==> src/rtl/im_loader.sv <==
// im_loader: writer side of the instruction memory. It takes a byte stream over
// a valid/ready handshake, packs four bytes big-endian into a 32-bit word and
// writes the words one after another into IM, starting at BASE_ADDR.
module im_loader #(
    parameter logic [31:0] BASE_ADDR = 32'h0000_3000,
    parameter int          DEPTH     = 1024,
    parameter int          CNT_W     = 11
) (
    input  logic             Clk,
    input  logic             Rst,
    input  logic             Start,
    input  logic             In_Valid,
    input  logic [7:0]       In_Byte,
    input  logic             In_Last,
    output logic             In_Ready,
    output logic             IM_WE,
    output logic [31:0]      IM_Addr,
    output logic [31:0]      IM_WD,
    output logic             Busy,
    output logic             Done,
    output logic             Err,
    output logic [CNT_W-1:0] Word_Cnt
);

    typedef enum logic [2:0] {
        S_IDLE  = 3'd0,
        S_RECV  = 3'd1,
        S_WRITE = 3'd2,
        S_DONE  = 3'd3,
        S_ERR   = 3'd4
    } state_t;

    state_t           state, state_nxt;
    logic [31:0]      word_buf, word_buf_nxt;
    logic [1:0]       byte_cnt, byte_cnt_nxt;
    logic             last_flag, last_flag_nxt;
    logic             we, we_nxt;
    logic [31:0]      addr, addr_nxt;
    logic [31:0]      wd, wd_nxt;
    logic [CNT_W-1:0] word_cnt, word_cnt_nxt;
    logic [CNT_W-1:0] word_cnt_inc;
    logic             done, done_nxt;
    logic             err, err_nxt;
    logic             accept;

    // Start takes priority, so no byte is taken in the cycle of a restart.
    assign In_Ready     = (state == S_RECV) && !Start;
    assign accept       = In_Valid && In_Ready;
    assign word_cnt_inc = word_cnt + CNT_W'(1);

    assign IM_WE    = we;
    assign IM_Addr  = addr;
    assign IM_WD    = wd;
    assign Busy     = (state == S_RECV) || (state == S_WRITE);
    assign Done     = done;
    assign Err      = err;
    assign Word_Cnt = word_cnt;

    // Next-state and next-register values. The write strobe is a one-cycle
    // pulse that is raised only on entry to WRITE.
    always_comb begin
        state_nxt     = state;
        word_buf_nxt  = word_buf;
        byte_cnt_nxt  = byte_cnt;
        last_flag_nxt = last_flag;
        we_nxt        = 1'b0;
        addr_nxt      = addr;
        wd_nxt        = wd;
        word_cnt_nxt  = word_cnt;
        done_nxt      = done;
        err_nxt       = err;
        if (Start) begin
            // A restart drops any partial word. A strobe that is already
            // active finishes in the current cycle.
            state_nxt    = S_RECV;
            byte_cnt_nxt = 2'd0;
            word_cnt_nxt = '0;
            done_nxt     = 1'b0;
            err_nxt      = 1'b0;
            addr_nxt     = BASE_ADDR;
        end else begin
            case (state)
                S_IDLE: begin
                    state_nxt = S_IDLE;
                end
                S_RECV: begin
                    if (accept) begin
                        word_buf_nxt = {word_buf[23:0], In_Byte};
                        byte_cnt_nxt = byte_cnt + 2'd1;
                        if (byte_cnt == 2'd3) begin
                            state_nxt     = S_WRITE;
                            last_flag_nxt = In_Last;
                            we_nxt        = 1'b1;
                            wd_nxt        = {word_buf[23:0], In_Byte};
                        end else if (In_Last) begin
                            // The image ended partway through a word. The
                            // partial word is not written.
                            state_nxt = S_ERR;
                            err_nxt   = 1'b1;
                        end else begin
                            state_nxt = S_RECV;
                        end
                    end else begin
                        state_nxt = S_RECV;
                    end
                end
                S_WRITE: begin
                    addr_nxt     = addr + 32'd4;
                    word_cnt_nxt = word_cnt_inc;
                    if (last_flag) begin
                        state_nxt = S_DONE;
                        done_nxt  = 1'b1;
                    end else if (word_cnt_inc == CNT_W'(DEPTH)) begin
                        // IM is full and the image has not ended.
                        state_nxt = S_ERR;
                        err_nxt   = 1'b1;
                    end else begin
                        state_nxt = S_RECV;
                    end
                end
                S_DONE: begin
                    state_nxt = S_DONE;
                end
                S_ERR: begin
                    state_nxt = S_ERR;
                end
                default: begin
                    state_nxt = S_IDLE;
                end
            endcase
        end
    end

    // State and output registers. Reset clears all of them immediately, so no
    // strobe is issued after reset.
    always_ff @(posedge Clk or negedge Rst) begin
        if (!Rst) begin
            state     <= S_IDLE;
            word_buf  <= 32'h0000_0000;
            byte_cnt  <= 2'd0;
            last_flag <= 1'b0;
            we        <= 1'b0;
            addr      <= BASE_ADDR;
            wd        <= 32'h0000_0000;
            word_cnt  <= '0;
            done      <= 1'b0;
            err       <= 1'b0;
        end else begin
            state     <= state_nxt;
            word_buf  <= word_buf_nxt;
            byte_cnt  <= byte_cnt_nxt;
            last_flag <= last_flag_nxt;
            we        <= we_nxt;
            addr      <= addr_nxt;
            wd        <= wd_nxt;
            word_cnt  <= word_cnt_nxt;
            done      <= done_nxt;
            err       <= err_nxt;
        end
    end

endmodule

==> config.mk <==
export PLATFORM = asap7
export DESIGN_NAME = im_loader
export DESIGN_NICKNAME = d
export VERILOG_FILES = /design/src/rtl/im_loader.sv
export SDC_FILE = /design/constraint.sdc
export NUM_CORES = 1
export LEC_CHECK = 0
export ABC_CLOCK_PERIOD_IN_PS = 295
export BUFFER_PORTS_ARGS = -buffer_cell BUFx3_ASAP7_75t_R
export CORE_ASPECT_RATIO = 1.4
export CORE_MARGIN = 1
export CORE_UTILIZATION = 40
export CORNER = BC
export CTS_CLUSTER_DIAMETER = 15
export CTS_CLUSTER_SIZE = 25
export DETAILED_ROUTE_END_ITERATION = 10
export GPL_TIMING_DRIVEN = 0
export PLACE_DENSITY = 0.61
export SYNTH_ARGS = -nofsm -noshare
export SYNTH_HDL_FRONTEND = slang
export SYNTH_SLANG_ARGS = --single-unit
==> constraint.sdc <==
# times in ps, capacitances in fF
create_clock -name Clk -period 295 [get_ports Clk]
set_clock_uncertainty 15 [all_clocks]
set_input_delay 14.75 -clock Clk [delete_from_list [all_inputs] [get_ports Clk]]
set_output_delay 14.75 -clock Clk [all_outputs]
set_load 2 [all_outputs]
==> implementation parameters, run 1 <==
Parameter                              Value

Run status
  Run status    finished, final reports clean

Detailed routing
  First drt pass iteration count    3
  DR iter-0 viols    100
  Drt via density    5.984
  Post-route ant nets    0
  DRC errors left    0
  WL/cell    1.774 µm
  Routed via count    about 5200
  Overall routed net length    1.556 mm

Synth
  Mean instance size in the synthesized netlist    around 0.15 µm²
  Share of synthesized registers carrying an async set or reset    between 90% and 100%
  Number of flip-flops and latches in the synthesized netlist    around 110
  Sequential-to-total area share from yosys stat    between 50% and 60%
  Top area cells in the synthesized netlist    DFFASRHQNx1_ASAP7_75t_R 54%, INVx1_ASAP7_75t_R 4.7%, AND2x2_ASAP7_75t_R 4.5%
  Yosys top cell area share    53.93%
  Area of the mapped netlist    74.50 µm²
  Most used standard cells in the synthesized netlist    106 x DFFASRHQNx1_ASAP7_75t_R, 80 x INVx1_ASAP7_75t_R, 38 x AND2x2_ASAP7_75t_R
  Most used standard cell by instance count after synthesis    DFFASRHQNx1_ASAP7_75t_R
  Yosys warning total    1
  Main synth FF type    DFFASRHQNx1_ASAP7_75t_R
  Number of instances in the synthesized netlist    499
  Library cell with the largest summed area after synthesis    DFFASRHQNx1_ASAP7_75t_R
  Post-synth cell types    31

Clock network
  Maximum number of buffers from clock root to sink    2
  TritonCTS Buffers    9
  Skew-Pair Late Insertion Delay    between 50 and 60 ps
  TritonCTS clock tree    built
  Clock-pin slew on the worst setup and hold paths    24 ps
  Clock Root Buffer    BUFx4_ASAP7_75t_R
  TritonCTS Sinks    106
  H-Tree Level Count    3

Setup path
  Data arrival time at the worst-slack endpoint    271 ps
  Count of buffer and inverter cells on the critical path    1
  Reg2Reg Launch Point    IM_Addr[6]
  Kind of cell with the highest combined delay on the critical path    simple AND/OR/NAND/NOR gates
  Classification of the worst setup path    reg -> reg
  Cell chain of the critical path    OR4x1, OR4x1, BUFx6f, OR5x1, OAI21x1, AND3x2
  CP peak stage delay    56 ps
  Critical register-to-register path endpoint    IM_Addr[22]
  Number of cells on the worst reg-to-reg path    6
  Worst Path Required    318 ps
  Critical path's slowest cell    DFFASRHQNx1_ASAP7_75t_R
  Most repeated library cell on the critical path    OR4x1_ASAP7_75t_R
  Startpoint type of the worst setup path    flop
  Kind of end point of the critical path    flop
  Crit Path Max Fanout    10
  Slack of the worst reg-to-reg path    47 ps

GRT
  Maximum number of pins on one net before global-route repair    58
  Overall Global Routing Usage    approximately 8%
  Number of global-route vias before repair    around 5000
  Global-route wire length before repair    2.507 mm
  Leftover overflow at the end of global routing    0

Power and ir drop
  Fraction of power consumed by combinational cells    around a third
  Switching share of total power    between 30% and 40%
  Ratio of total power to cell area    14890 nW/µm²
  Sequential group share of total power    46.9%
  VDD IR max    3354 µV
  Total power consumption of the routed design    1429 µW
  Clock network fraction of total power    20.0%
  Total leakage power    a little under 0.05 µW
  Switching power    490.0 µW
  Pint    938.5 µW

Place
  Count of buffers from port buffering    89
  HPWL Detailed    1.139 mm
  Gpl congestion    ~0.54

Final layout
  Final net count    ~770
  Number of diodes added for antenna fixing    0
  Fillcell total    994
  Synth-to-Final Area Change    28.77%
  Share of final-layout standard cells stronger than drive strength 1    about 38%

Timing
  Rel. slew slack    46.28%
  Final max-slew violation count    0
  Setup-violating endpoint count in the final report    0
  Unrepaired setup endpoints after global routing    no
  Setup_tns    0 ps
  Final min period    248.4 ps
  Final number of hold-violating endpoints    0
  Fmax    approximately 4000 MHz
  Transition time at the pin with the least slew margin    171.9 ps
  Final Cycle Share    84.19%

Min path
  Worst hold path type    in -> reg
  Worst hold path stage count    6
  Critical hold path startpoint    In_Byte[5]
  Worst Hold Path EP    IM_WD[5]

Job
  # Max-Cap Violations    0

Die
  Die width    roughly 14 µm
  Die Outline Area    245.6 µm²
  Die extent in y    18.15 µm
  Io pins    93
  Standard-cell rows    59
  Placeable Area    approximately 180 µm²
  Initial core utilization    40.66%
## worst min-delay path, delay by kind of cell
family | cells | cell delay [ps]
buf+inv | 4 | 46
simple gates | 1 | 10
compound gates | 1 | 12
## layout by cell type, fill, tap and decap left out, types with 2 or more instances in the layout
master                   count
INVx3_ASAP7_75t_R            3
TIELOx1_ASAP7_75t_R          2
OA21x2_ASAP7_75t_R          30
AND2x2_ASAP7_75t_R          38
XNOR2x2_ASAP7_75t_R         20
AOI21x1_ASAP7_75t_R         16
BUFx4_ASAP7_75t_R            9
NAND2x1_ASAP7_75t_R         35
OR2x2_ASAP7_75t_R            8
OA211x2_ASAP7_75t_R          3
TIEHIx1_ASAP7_75t_R        106
AND3x1_ASAP7_75t_R          25
AO21x1_ASAP7_75t_R          24
AND5x1_ASAP7_75t_R           3
OR4x1_ASAP7_75t_R           19
NOR2x1_ASAP7_75t_R          11
AND4x1_ASAP7_75t_R           2
OAI21x1_ASAP7_75t_R         11
DFFASRHQNx1_ASAP7_75t_R    106
INVx2_ASAP7_75t_R            2
OR3x1_ASAP7_75t_R           22
OR5x1_ASAP7_75t_R            8
BUFx3_ASAP7_75t_R           95
INVx1_ASAP7_75t_R           80
INVx5_ASAP7_75t_R            2
BUFx2_ASAP7_75t_R           68
## stage by stage
step	std cells	cell area, µm²	setup slack, ps	util [%]	hold slack, ps
finish	877	95.94	46.63	52.36	3.953
global route	877	95.94	40.13	52.36	1.718
CTS	877	95.94	49.24	52.36	1.959
detailed placement	813	90.69	52.60	49.49	14.85
global placement	812	90.37	53.13	49.32	14.78
floorplan	605	79.14	62.48	-	-26.04
## layer usage
layer	part of all wire (%)	global-route usage, %	wire, µm
M3	57	18.63	886
M7	0	0	0
M2	34	15.88	535
M5	3.1	2.627	48
M6	0	0	0
M4	5.5	1.728	85
## power by group through the flow
stage / sequential [µW] / clock, µW / combinational, µW
6_report: 670 / 286 / 472
2_1_floorplan: 676 / 0 / 286
5_1_grt: 678 / 306 / 498
4_1_cts: 671 / 291 / 478
3_5_place_dp: 686 / 0 / 453
3_3_place_gp: 685 / 0 / 448
## kinds of logic after synthesis
| logic type | after synthesis | synth area share (%) |
|---|---|---|
| XOR/XNOR | 22 | 4.755 |
| flip-flops | 106 | 53.93 |
| AO/OA/AOI/OAI | 86 | 12.02 |
| buffers and inverters | 109 | 7.710 |
| other | 2 | 0.1174 |
| AND/OR/NAND/NOR | 174 | 21.47 |
## flip-flops by register name (all words and copies together), names as in the netlist
signal     count
IM_WD         32
state          3
IM_Addr       30
Done           1
last_flag      1
word_buf      24
byte_cnt       2
Word_Cnt      11
IM_WE          1
Err            1
## worst max path at each step
stage                           from     endpoint  slack (ps)  cells past startpoint
after floorplan           IM_Addr[6]  IM_Addr[22]          62                      6
after global placement    IM_Addr[6]  IM_Addr[22]          53                      6
after detailed placement  IM_Addr[6]  IM_Addr[22]          53                      6
after CTS                 IM_Addr[6]  IM_Addr[22]          49                      6
after global routing        state[0]     IM_WD[9]          40                      6
final                     IM_Addr[6]  IM_Addr[22]          47                      6
## timing repair
action,in CTS,in global routing
hold buffers,48,0
hold endpoints to repair,85,0
setup buffers,0,0
resized for setup,0,0
## layout make-up
type / count / area [µm²] / area share (%)
Sequential cell: 106 / 40.18 / 41.88
Multi-Input combinational cell: 282 / 28.49 / 29.70
Timing Repair Buffer: 138 / 11.61 / 12.10
Buffer: 27 / 2.129 / 2.219
Tie cell: 108 / 4.724 / 4.924
Clock buffer: 9 / 0.9185 / 0.9574
Tap cell: 118 / 3.441 / 3.587
Clock inverter: 7 / 0.8311 / 0.8663
Inverter: 82 / 3.616 / 3.769
No activity file was read; power rests on OpenSTA's default activity.
==> run 2: changes to the inputs <==
--- a/config.mk
+++ b/config.mk
@@ -5,7 +5,8 @@
 export SDC_FILE = /design/constraint.sdc
 export NUM_CORES = 1
 export LEC_CHECK = 0
-export ABC_CLOCK_PERIOD_IN_PS = 295
+export ABC_AREA = 1
+export ABC_CLOCK_PERIOD_IN_PS = 210
 export BUFFER_PORTS_ARGS = -buffer_cell BUFx3_ASAP7_75t_R
 export CORE_ASPECT_RATIO = 1.4
 export CORE_MARGIN = 1
@@ -15,7 +16,7 @@
 export CTS_CLUSTER_SIZE = 25
 export DETAILED_ROUTE_END_ITERATION = 10
 export GPL_TIMING_DRIVEN = 0
-export PLACE_DENSITY = 0.61
+export PLACE_DENSITY = 0.63
 export SYNTH_ARGS = -nofsm -noshare
 export SYNTH_HDL_FRONTEND = slang
 export SYNTH_SLANG_ARGS = --single-unit
==> constraint.sdc (replaced) <==
# times in ps, capacitances in fF
create_clock -name Clk -period 210 [get_ports Clk]
set_clock_uncertainty 15 [all_clocks]
set_input_delay 10.5 -clock Clk [delete_from_list [all_inputs] [get_ports Clk]]
set_output_delay 10.5 -clock Clk [all_outputs]
set_load 2 [all_outputs]
==> run 2 against run 1 <==
The flow now finishes with violations (setup timing). First-iteration DRC count up 60%. Flip-flop and latch count did not move. Core utilization up 1.4 points. Maximum frequency is 18% higher. Cell area rose by 17%. Critical endpoint is now word_buf[7].
==> implementation parameters, run 2 <==
Parameter                              Value

Run status
  Run status    complete, but fails checks
  Failing checks    setup timing

Detailed routing
  DR iter-0 viols    160 (+60%)
  WL/cell    1.804 µm (+1.7%)
  DRC errors left    0 (unchanged)
  Overall routed net length    1.880 mm (+21%)
  Drt via density    5.945 (-0.65%)
  Routed via count    6195 (+18%)
  First drt pass iteration count    4 (+1)
  Post-route ant nets    0 (unchanged)

Setup path
  Data arrival time at the worst-slack endpoint    245 ps (-26 ps)
  Classification of the worst setup path    reg -> reg
  Slack of the worst reg-to-reg path    -0.9 ps (-47 ps)
  Startpoint type of the worst setup path    flop
  Worst Path Required    244 ps (-74 ps)
  Number of cells on the worst reg-to-reg path    8 (+2)
  Kind of end point of the critical path    flop
  Crit Path Max Fanout    10 (unchanged)

Power and ir drop
  Total power consumption of the routed design    1692 µW (+18%)
  VDD IR max    5155 µV (+54%)
  Total leakage power    0.06081 µW (+27%)
  Ratio of total power to cell area    15100 nW/µm² (+1.4%)

Synth
  Post-synth cell types    38 (+23%)
  Area of the mapped netlist    84.80 µm² (+14%)
  Number of flip-flops and latches in the synthesized netlist    106 (unchanged)
  Share of synthesized registers carrying an async set or reset    100.0% (unchanged)
  Sequential-to-total area share from yosys stat    47.39% (-6.5 points)
  Most used standard cells in the synthesized netlist    109 x INVx1_ASAP7_75t_R, 106 x DFFASRHQNx1_ASAP7_75t_R, 98 x NOR2x1_ASAP7_75t_R
  Number of instances in the synthesized netlist    610 (+22%)
  Yosys warning total    1 (unchanged)
  Most used standard cell by instance count after synthesis    INVx1_ASAP7_75t_R
  Yosys top cell area share    47.39% (-6.5 points)
  Library cell with the largest summed area after synthesis    DFFASRHQNx1_ASAP7_75t_R
  Main synth FF type    DFFASRHQNx1_ASAP7_75t_R
  Top area cells in the synthesized netlist    DFFASRHQNx1_ASAP7_75t_R 47%, NOR2x1_ASAP7_75t_R 10%, AO21x1_ASAP7_75t_R 7.3%
  Mean instance size in the synthesized netlist    0.1390 µm² (-6.9%)

Min path
  Worst hold path stage count    6 (unchanged)
  Worst hold path type    in -> reg

Clock network
  TritonCTS Buffers    9 (unchanged)
  Skew-Pair Late Insertion Delay    51 ps (about the same)
  Maximum number of buffers from clock root to sink    2 (unchanged)
  TritonCTS Sinks    106 (unchanged)
  H-Tree Level Count    3 (unchanged)
  Clock Root Buffer    BUFx4_ASAP7_75t_R
  TritonCTS clock tree    built
  Clock-pin slew on the worst setup and hold paths    25 ps (about the same)

Timing
  Final setup margin    -0.8635 ps (-47.50 ps)
  Final Cycle Share    100.4% (+16 points)
  Final max-slew violation count    0 (unchanged)
  Final min period    210.9 ps (-37.50 ps)
  Fmax    4742 MHz (+18%)
  Rel. slew slack    37.98% (-8.3 points)
  Hold slack final    2.807 ps (-1.146 ps)
  Transition time at the pin with the least slew margin    198.5 ps (+26.57 ps)
  Final number of hold-violating endpoints    0 (unchanged)
  Unrepaired setup endpoints after global routing    yes
  Setup-violating endpoint count in the final report    1 (+1)

GRT
  Leftover overflow at the end of global routing    0 (unchanged)
  Number of global-route vias before repair    6019 (+19%)
  Overall Global Routing Usage    8.487% (+0.45 points)
  Maximum number of pins on one net before global-route repair    56 (-3.4%)
  Global-route wire length before repair    3.003 mm (+20%)

Die
  Die extent in y    19.23 µm (+5.9%)
  Placeable Area    208.5 µm² (+14%)
  Standard-cell rows    63 (+6.8%)
  Io pins    93 (unchanged)
  Initial core utilization    40.67% (about the same)
  Die width    14.31 µm (+5.7%)
  Die Outline Area    275.0 µm² (+12%)

Place
  Gpl congestion    0.5436 (+0.78%)
  Instance count after placement with tap cells included    933 (+15%)
  Count of buffers from port buffering    90 (+1.1%)
  HPWL Detailed    1.361 mm (+19%)

Final layout
  Fillcell total    1115 (+12%)
  Synth-to-Final Area Change    32.10%
  Sequential cell area in the final layout    40.18 µm² (unchanged)
  Number of diodes added for antenna fixing    0 (unchanged)
  Number of flip-flops in the largest register    32 (unchanged)
  Final cell count without fillers    1042 (+19%)
  Most common library cell in the layout ignoring fill and taps    BUFx3_ASAP7_75t_R
  Final net count    925 (+21%)
  Area taken by multi-input logic gates    37.32 µm² (+31%)
  Most used cells in the layout excluding fill and tap cells    129 x BUFx3_ASAP7_75t_R, 108 x INVx1_ASAP7_75t_R, 106 x DFFASRHQNx1_ASAP7_75t_R, 106 x TIEHIx1_ASAP7_75t_R, 96 x NOR2x1_ASAP7_75t_R
  Share of final-layout standard cells stronger than drive strength 1    32.10% (-5.5 points)

Job
  # Max-Cap Violations    0 (unchanged)
run 2: cell count changes after synthesis, sizes merged, moves of 12 or more:
cell,change
XNOR2,-21
OR4,-15
NAND2,+16
NOR3,+12
OA21,-17
AO21,+48
AND2,-24
INV,+36
NAND3,+15
OR3,-22
NOR2,+94
run 2: cells by family (layout without fill, tap and decap cells):
group | Yosys count | count (layout) | share of synthesized area (%)
flops | 106 | 106 | 47.39
other cells | 2 | 108 | 0.1032
compound gates | 126 | 126 | 14.87
buf+inv | 142 | 342 | 9.405
xor+xnor | 2 | 2 | 0.3783
simple gates | 232 | 232 | 27.85
run 2: power by group:
part           internal, µW  leakage [µW]  switching, µW
Combinational           253        0.0480            240
Sequential              718        0.0117           77.7
Clock                   127       0.00116            276
run 2: layer usage:
layer | wire length, µm | track usage, %
M2 | 653 | 17.15
M3 | 1061 | 19.68
M4 | 118 | 1.761
M5 | 46 | 2.412
M6 | 0 | 0
M7 | 0 | 0
run 2: stage by stage:
step	cell area, µm²	setup TNS (ps)	setup WS [ps]	util (%)
floorplan	89.43	0	5.322	-
CTS	109.6	-20.05	-2.877	52.56
finish	112.0	-0.8635	-0.8635	53.72
global route	112.0	-33.67	-5.066	53.72
detailed placement	101.3	-186.4	-11.39	48.58
global placement	101.0	-51.16	-10.15	48.43
run 2: final timing paths:
path,startpoint,end
max,state[0],word_buf[7]
min,In_Byte[0],word_buf[0]
max reg2reg,state[0],word_buf[7]
min reg2reg,Done,Done
max in group asynchronous,Rst,IM_Addr[12]
min in group asynchronous,Rst,IM_Addr[22]
run 2: what timing repair did:
item	in CTS	in global routing
hold endpoints to repair	107	1
pin swaps	4	13
setup buffers	24	15
resized for setup	14	14
gates cloned	1	2
hold buffers	51	1
setup endpoints to repair	66	56
run 2: worst max-delay path: stages (launching register included):
cell                     delay [ps]
DFFASRHQNx1_ASAP7_75t_R          46
BUFx3_ASAP7_75t_R                19
INVx1_ASAP7_75t_R                 9
AND3x1_ASAP7_75t_R               26
AND3x4_ASAP7_75t_R               25
BUFx3_ASAP7_75t_R                24
NOR2x1_ASAP7_75t_R               11
AO21x1_ASAP7_75t_R               17
BUFx2_ASAP7_75t_R                13
run 2: final cells by class:
cell class / instances / area share, %
Tie cell: 108 / 4.217
Inverter: 118 / 4.777
Multi-Input combinational cell: 360 / 33.32
Sequential cell: 106 / 35.87
Buffer: 24 / 2.811
Clock buffer: 9 / 0.8200
Clock inverter: 6 / 0.7289
Tap cell: 126 / 3.280
Timing Repair Buffer: 185 / 14.17
==> run 3: changes to the inputs <==
--- a/config.mk
+++ b/config.mk
@@ -17,6 +17,7 @@
 export DETAILED_ROUTE_END_ITERATION = 10
 export GPL_TIMING_DRIVEN = 0
 export PLACE_DENSITY = 0.63
+export SKIP_LAST_GASP = 1
 export SYNTH_ARGS = -nofsm -noshare
 export SYNTH_HDL_FRONTEND = slang
 export SYNTH_SLANG_ARGS = --single-unit
==> run 3 against run 2 <==
The run still ends with setup timing unresolved. Hold slack lost 1.2 ps. Wire length rose by 0.48%. Register-to-register slack about the same. Cell area up 0.36%. First-iteration DRC count fell by 3.1%. Critical path depth did not move.
==> implementation parameters, run 3 (synthesis gave the netlist of run 2 again) <==
Parameter                              Value

Timing
  Transition time at the pin with the least slew margin    200.0 ps (+1.510 ps)
  Final setup margin    -1.950 ps (-1.087 ps)
  Unrepaired setup endpoints after global routing    yes
  Rel. slew slack    37.50% (-0.47 points)
  Fmax    4718 MHz (-0.51%)
  Setup-violating endpoint count in the final report    9 (+8)
  Final min period    212.0 ps (+1.087 ps)
  Final number of hold-violating endpoints    0 (unchanged)
  Final Cycle Share    100.9% (+0.52 points)
  Hold slack final    1.654 ps (-1.154 ps)
  Final max-slew violation count    0 (unchanged)

Power and ir drop
  Switching power    597.4 µW (+0.64%)
  Total leakage power    0.06138 µW (+0.94%)
  Ratio of total power to cell area    15100 nW/µm² (about the same)
  Fraction of power consumed by combinational cells    29.1% (about the same)
  VDD IR max    5177 µV (+0.43%)
  Clock network fraction of total power    23.7% (about the same)
  Switching share of total power    35.19% (+0.11 points)
  Pint    1100 µW (+0.17%)
  Sequential group share of total power    47.2% (about the same)

Clock network
  TritonCTS Buffers    9 (unchanged)
  Clock-pin slew on the worst setup and hold paths    25 ps (about the same)
  H-Tree Level Count    3 (unchanged)
  Maximum number of buffers from clock root to sink    2 (unchanged)
  Skew-Pair Late Insertion Delay    51 ps (about the same)
  Clock Root Buffer    BUFx4_ASAP7_75t_R
  TritonCTS Sinks    106 (unchanged)
  TritonCTS clock tree    built

Detailed routing
  Drt via density    5.944 (about the same)
  DR iter-0 viols    155 (-3.1%)
  First drt pass iteration count    4 (unchanged)
  DRC errors left    0 (unchanged)
  Routed via count    6188 (-0.11%)
  WL/cell    1.815 µm (+0.58%)
  Overall routed net length    1.889 mm (+0.48%)
  Post-route ant nets    0 (unchanged)

Min path
  Worst Hold Path EP    word_buf[3]
  Critical hold path startpoint    In_Byte[3]
  Worst hold path type    in -> reg
  Worst hold path stage count    6 (unchanged)

Die
  Initial core utilization    40.67% (unchanged)
  Placeable Area    208.5 µm² (unchanged)
  Standard-cell rows    63 (unchanged)
  Die Outline Area    275.0 µm² (unchanged)
  Io pins    93 (unchanged)
  Die extent in y    19.23 µm (unchanged)
  Die width    14.31 µm (unchanged)

Setup path
  CP peak stage delay    61 ps (+15 ps)
  Count of buffer and inverter cells on the critical path    3 (-1)
  Kind of end point of the critical path    flop
  Data arrival time at the worst-slack endpoint    238 ps (-7 ps)
  Classification of the worst setup path    reg -> reg
  Startpoint type of the worst setup path    flop
  Slack of the worst reg-to-reg path    -2 ps (about the same)
  Critical register-to-register path endpoint    IM_WD[10]
  Kind of cell with the highest combined delay on the critical path    flip-flops
  Crit Path Max Fanout    7 (-3)
  Most repeated library cell on the critical path    AND3x4_ASAP7_75t_R
  Cell chain of the critical path    INVx2, NOR2x2, AND3x4, AND3x4, BUFx12f, BUFx4f, NAND2x1, OA21x2
  Reg2Reg Launch Point    state[2]
  Number of cells on the worst reg-to-reg path    8 (unchanged)
  Worst Path Required    236 ps (-8 ps)
  Critical path's slowest cell    DFFASRHQNx1_ASAP7_75t_R

Final layout
  Final net count    924 (-0.11%)
  Fillcell total    1116 (+0.090%)
  Most common library cell in the layout ignoring fill and taps    BUFx3_ASAP7_75t_R
  Final cell count without fillers    1041 (-0.096%)
  Share of final-layout standard cells stronger than drive strength 1    32.68% (+0.58 points)
  Most used cells in the layout excluding fill and tap cells    127 x BUFx3_ASAP7_75t_R, 109 x INVx1_ASAP7_75t_R, 106 x DFFASRHQNx1_ASAP7_75t_R, 106 x TIEHIx1_ASAP7_75t_R, 91 x NOR2x1_ASAP7_75t_R
  Sequential cell area in the final layout    40.18 µm² (unchanged)
  Area taken by multi-input logic gates    37.81 µm² (+1.3%)
  Number of diodes added for antenna fixing    0 (unchanged)
  Number of flip-flops in the largest register    32 (unchanged)
  Synth-to-Final Area Change    32.58%

GRT
  Most Used Layer, Global Route    M3
  Number of global-route vias before repair    6020 (+0.017%)
  Overall Global Routing Usage    8.487% (unchanged)
  Maximum number of pins on one net before global-route repair    56 (unchanged)
  Global routing usage on M3    19.68% (unchanged)
  Leftover overflow at the end of global routing    0 (unchanged)
  Global-route wire length before repair    3.003 mm (unchanged)
  M4 routing resource usage after global routing    1.761% (unchanged)
  M2 layer usage reported by global route    17.15% (unchanged)

Place
  HPWL Detailed    1.361 mm (unchanged)
  Count of buffers from port buffering    90 (unchanged)
  Instance count after placement with tap cells included    933 (unchanged)
  Gpl congestion    0.5436 (unchanged)

Job
  # Max-Cap Violations    0 (unchanged)

Run status
  Run status    complete, but fails checks
  Failing checks    setup timing
run 3: worst min-delay path: stages:
cell and delay (ps):
BUFx2_ASAP7_75t_R 11, BUFx2_ASAP7_75t_R 12, BUFx2_ASAP7_75t_R 12, BUFx3_ASAP7_75t_R 11, BUFx2_ASAP7_75t_R 13, AO21x1_ASAP7_75t_R 14
run 3: worst max-delay path by stage:
stage | startpoint | endpoint | slack, ps | cells past startpoint
2_1_floorplan | IM_Addr[2] | IM_Addr[13] | 5 | 7
3_3_place_gp | state[1] | IM_Addr[10] | -10 | 8
3_5_place_dp | state[1] | IM_Addr[10] | -11 | 8
4_1_cts | state[2] | Busy | -3 | 5
5_1_grt | state[2] | In_Ready | -6 | 5
6_report | state[2] | IM_WD[10] | -2 | 8
run 3: timing repair:
| action | 4_1_cts | 5_1_grt |
|---|---|---|
| setup buffers | 24 | 13 |
| endpoints found under the setup margin | 66 | 65 |
| gates resized for setup | 13 | 24 |
| endpoints found under the hold margin | 107 | 1 |
| hold buffers | 51 | 1 |
| pin swaps | 4 | 11 |
| gates cloned | 1 | 3 |
run 3: area by class of cell:
| cell class | instances | share of cell area (%) |
|---|---|---|
| inverters | 118 | 4.746 |
| clock inverters | 6 | 0.7262 |
| repair buffers | 184 | 14.07 |
| clock buffers | 9 | 0.8170 |
| flip-flops and latches | 106 | 35.74 |
| well taps | 126 | 3.268 |
| multi-input cells | 360 | 33.63 |
| tie cells | 108 | 4.202 |
| plain buffers | 24 | 2.801 |
run 3: power by group through the flow:
| stage | Clock [µW] | Sequential [µW] | Combinational [µW] |
|---|---|---|---|
| 2_1_floorplan | 0 | 804 | 300 |
| 3_3_place_gp | 0 | 813 | 447 |
| 3_5_place_dp | 0 | 814 | 452 |
| 4_1_cts | 410 | 795 | 488 |
| 5_1_grt | 431 | 808 | 518 |
| 6_report | 403 | 801 | 494 |
run 3: per-layer routing:
layer / share of wire (%) / vias up / wire length, µm
M7: 0 / - / 0
M3: 57 / 266 / 1076
M6: 0 / 0 / 0
M5: 2.5 / 0 / 48
M1: - / 2382 / -
M4: 6.2 / 56 / 118
M2: 34 / 3484 / 645
run 3: per-stage QoR:
stage               worst slack (ps)  util (%)  total power [µW]  cell area [µm²]  TNS, ps
global placement              -10.15     48.43              1260            101.0   -51.16
detailed placement            -11.39     48.58              1266            101.3   -186.4
finish                        -1.950     53.92              1698            112.4   -8.665
CTS                           -2.877     52.55              1694            109.6   -21.74
floorplan                      5.322         -              1104            89.43        0
global route                  -5.707     53.92              1757            112.4   -116.2
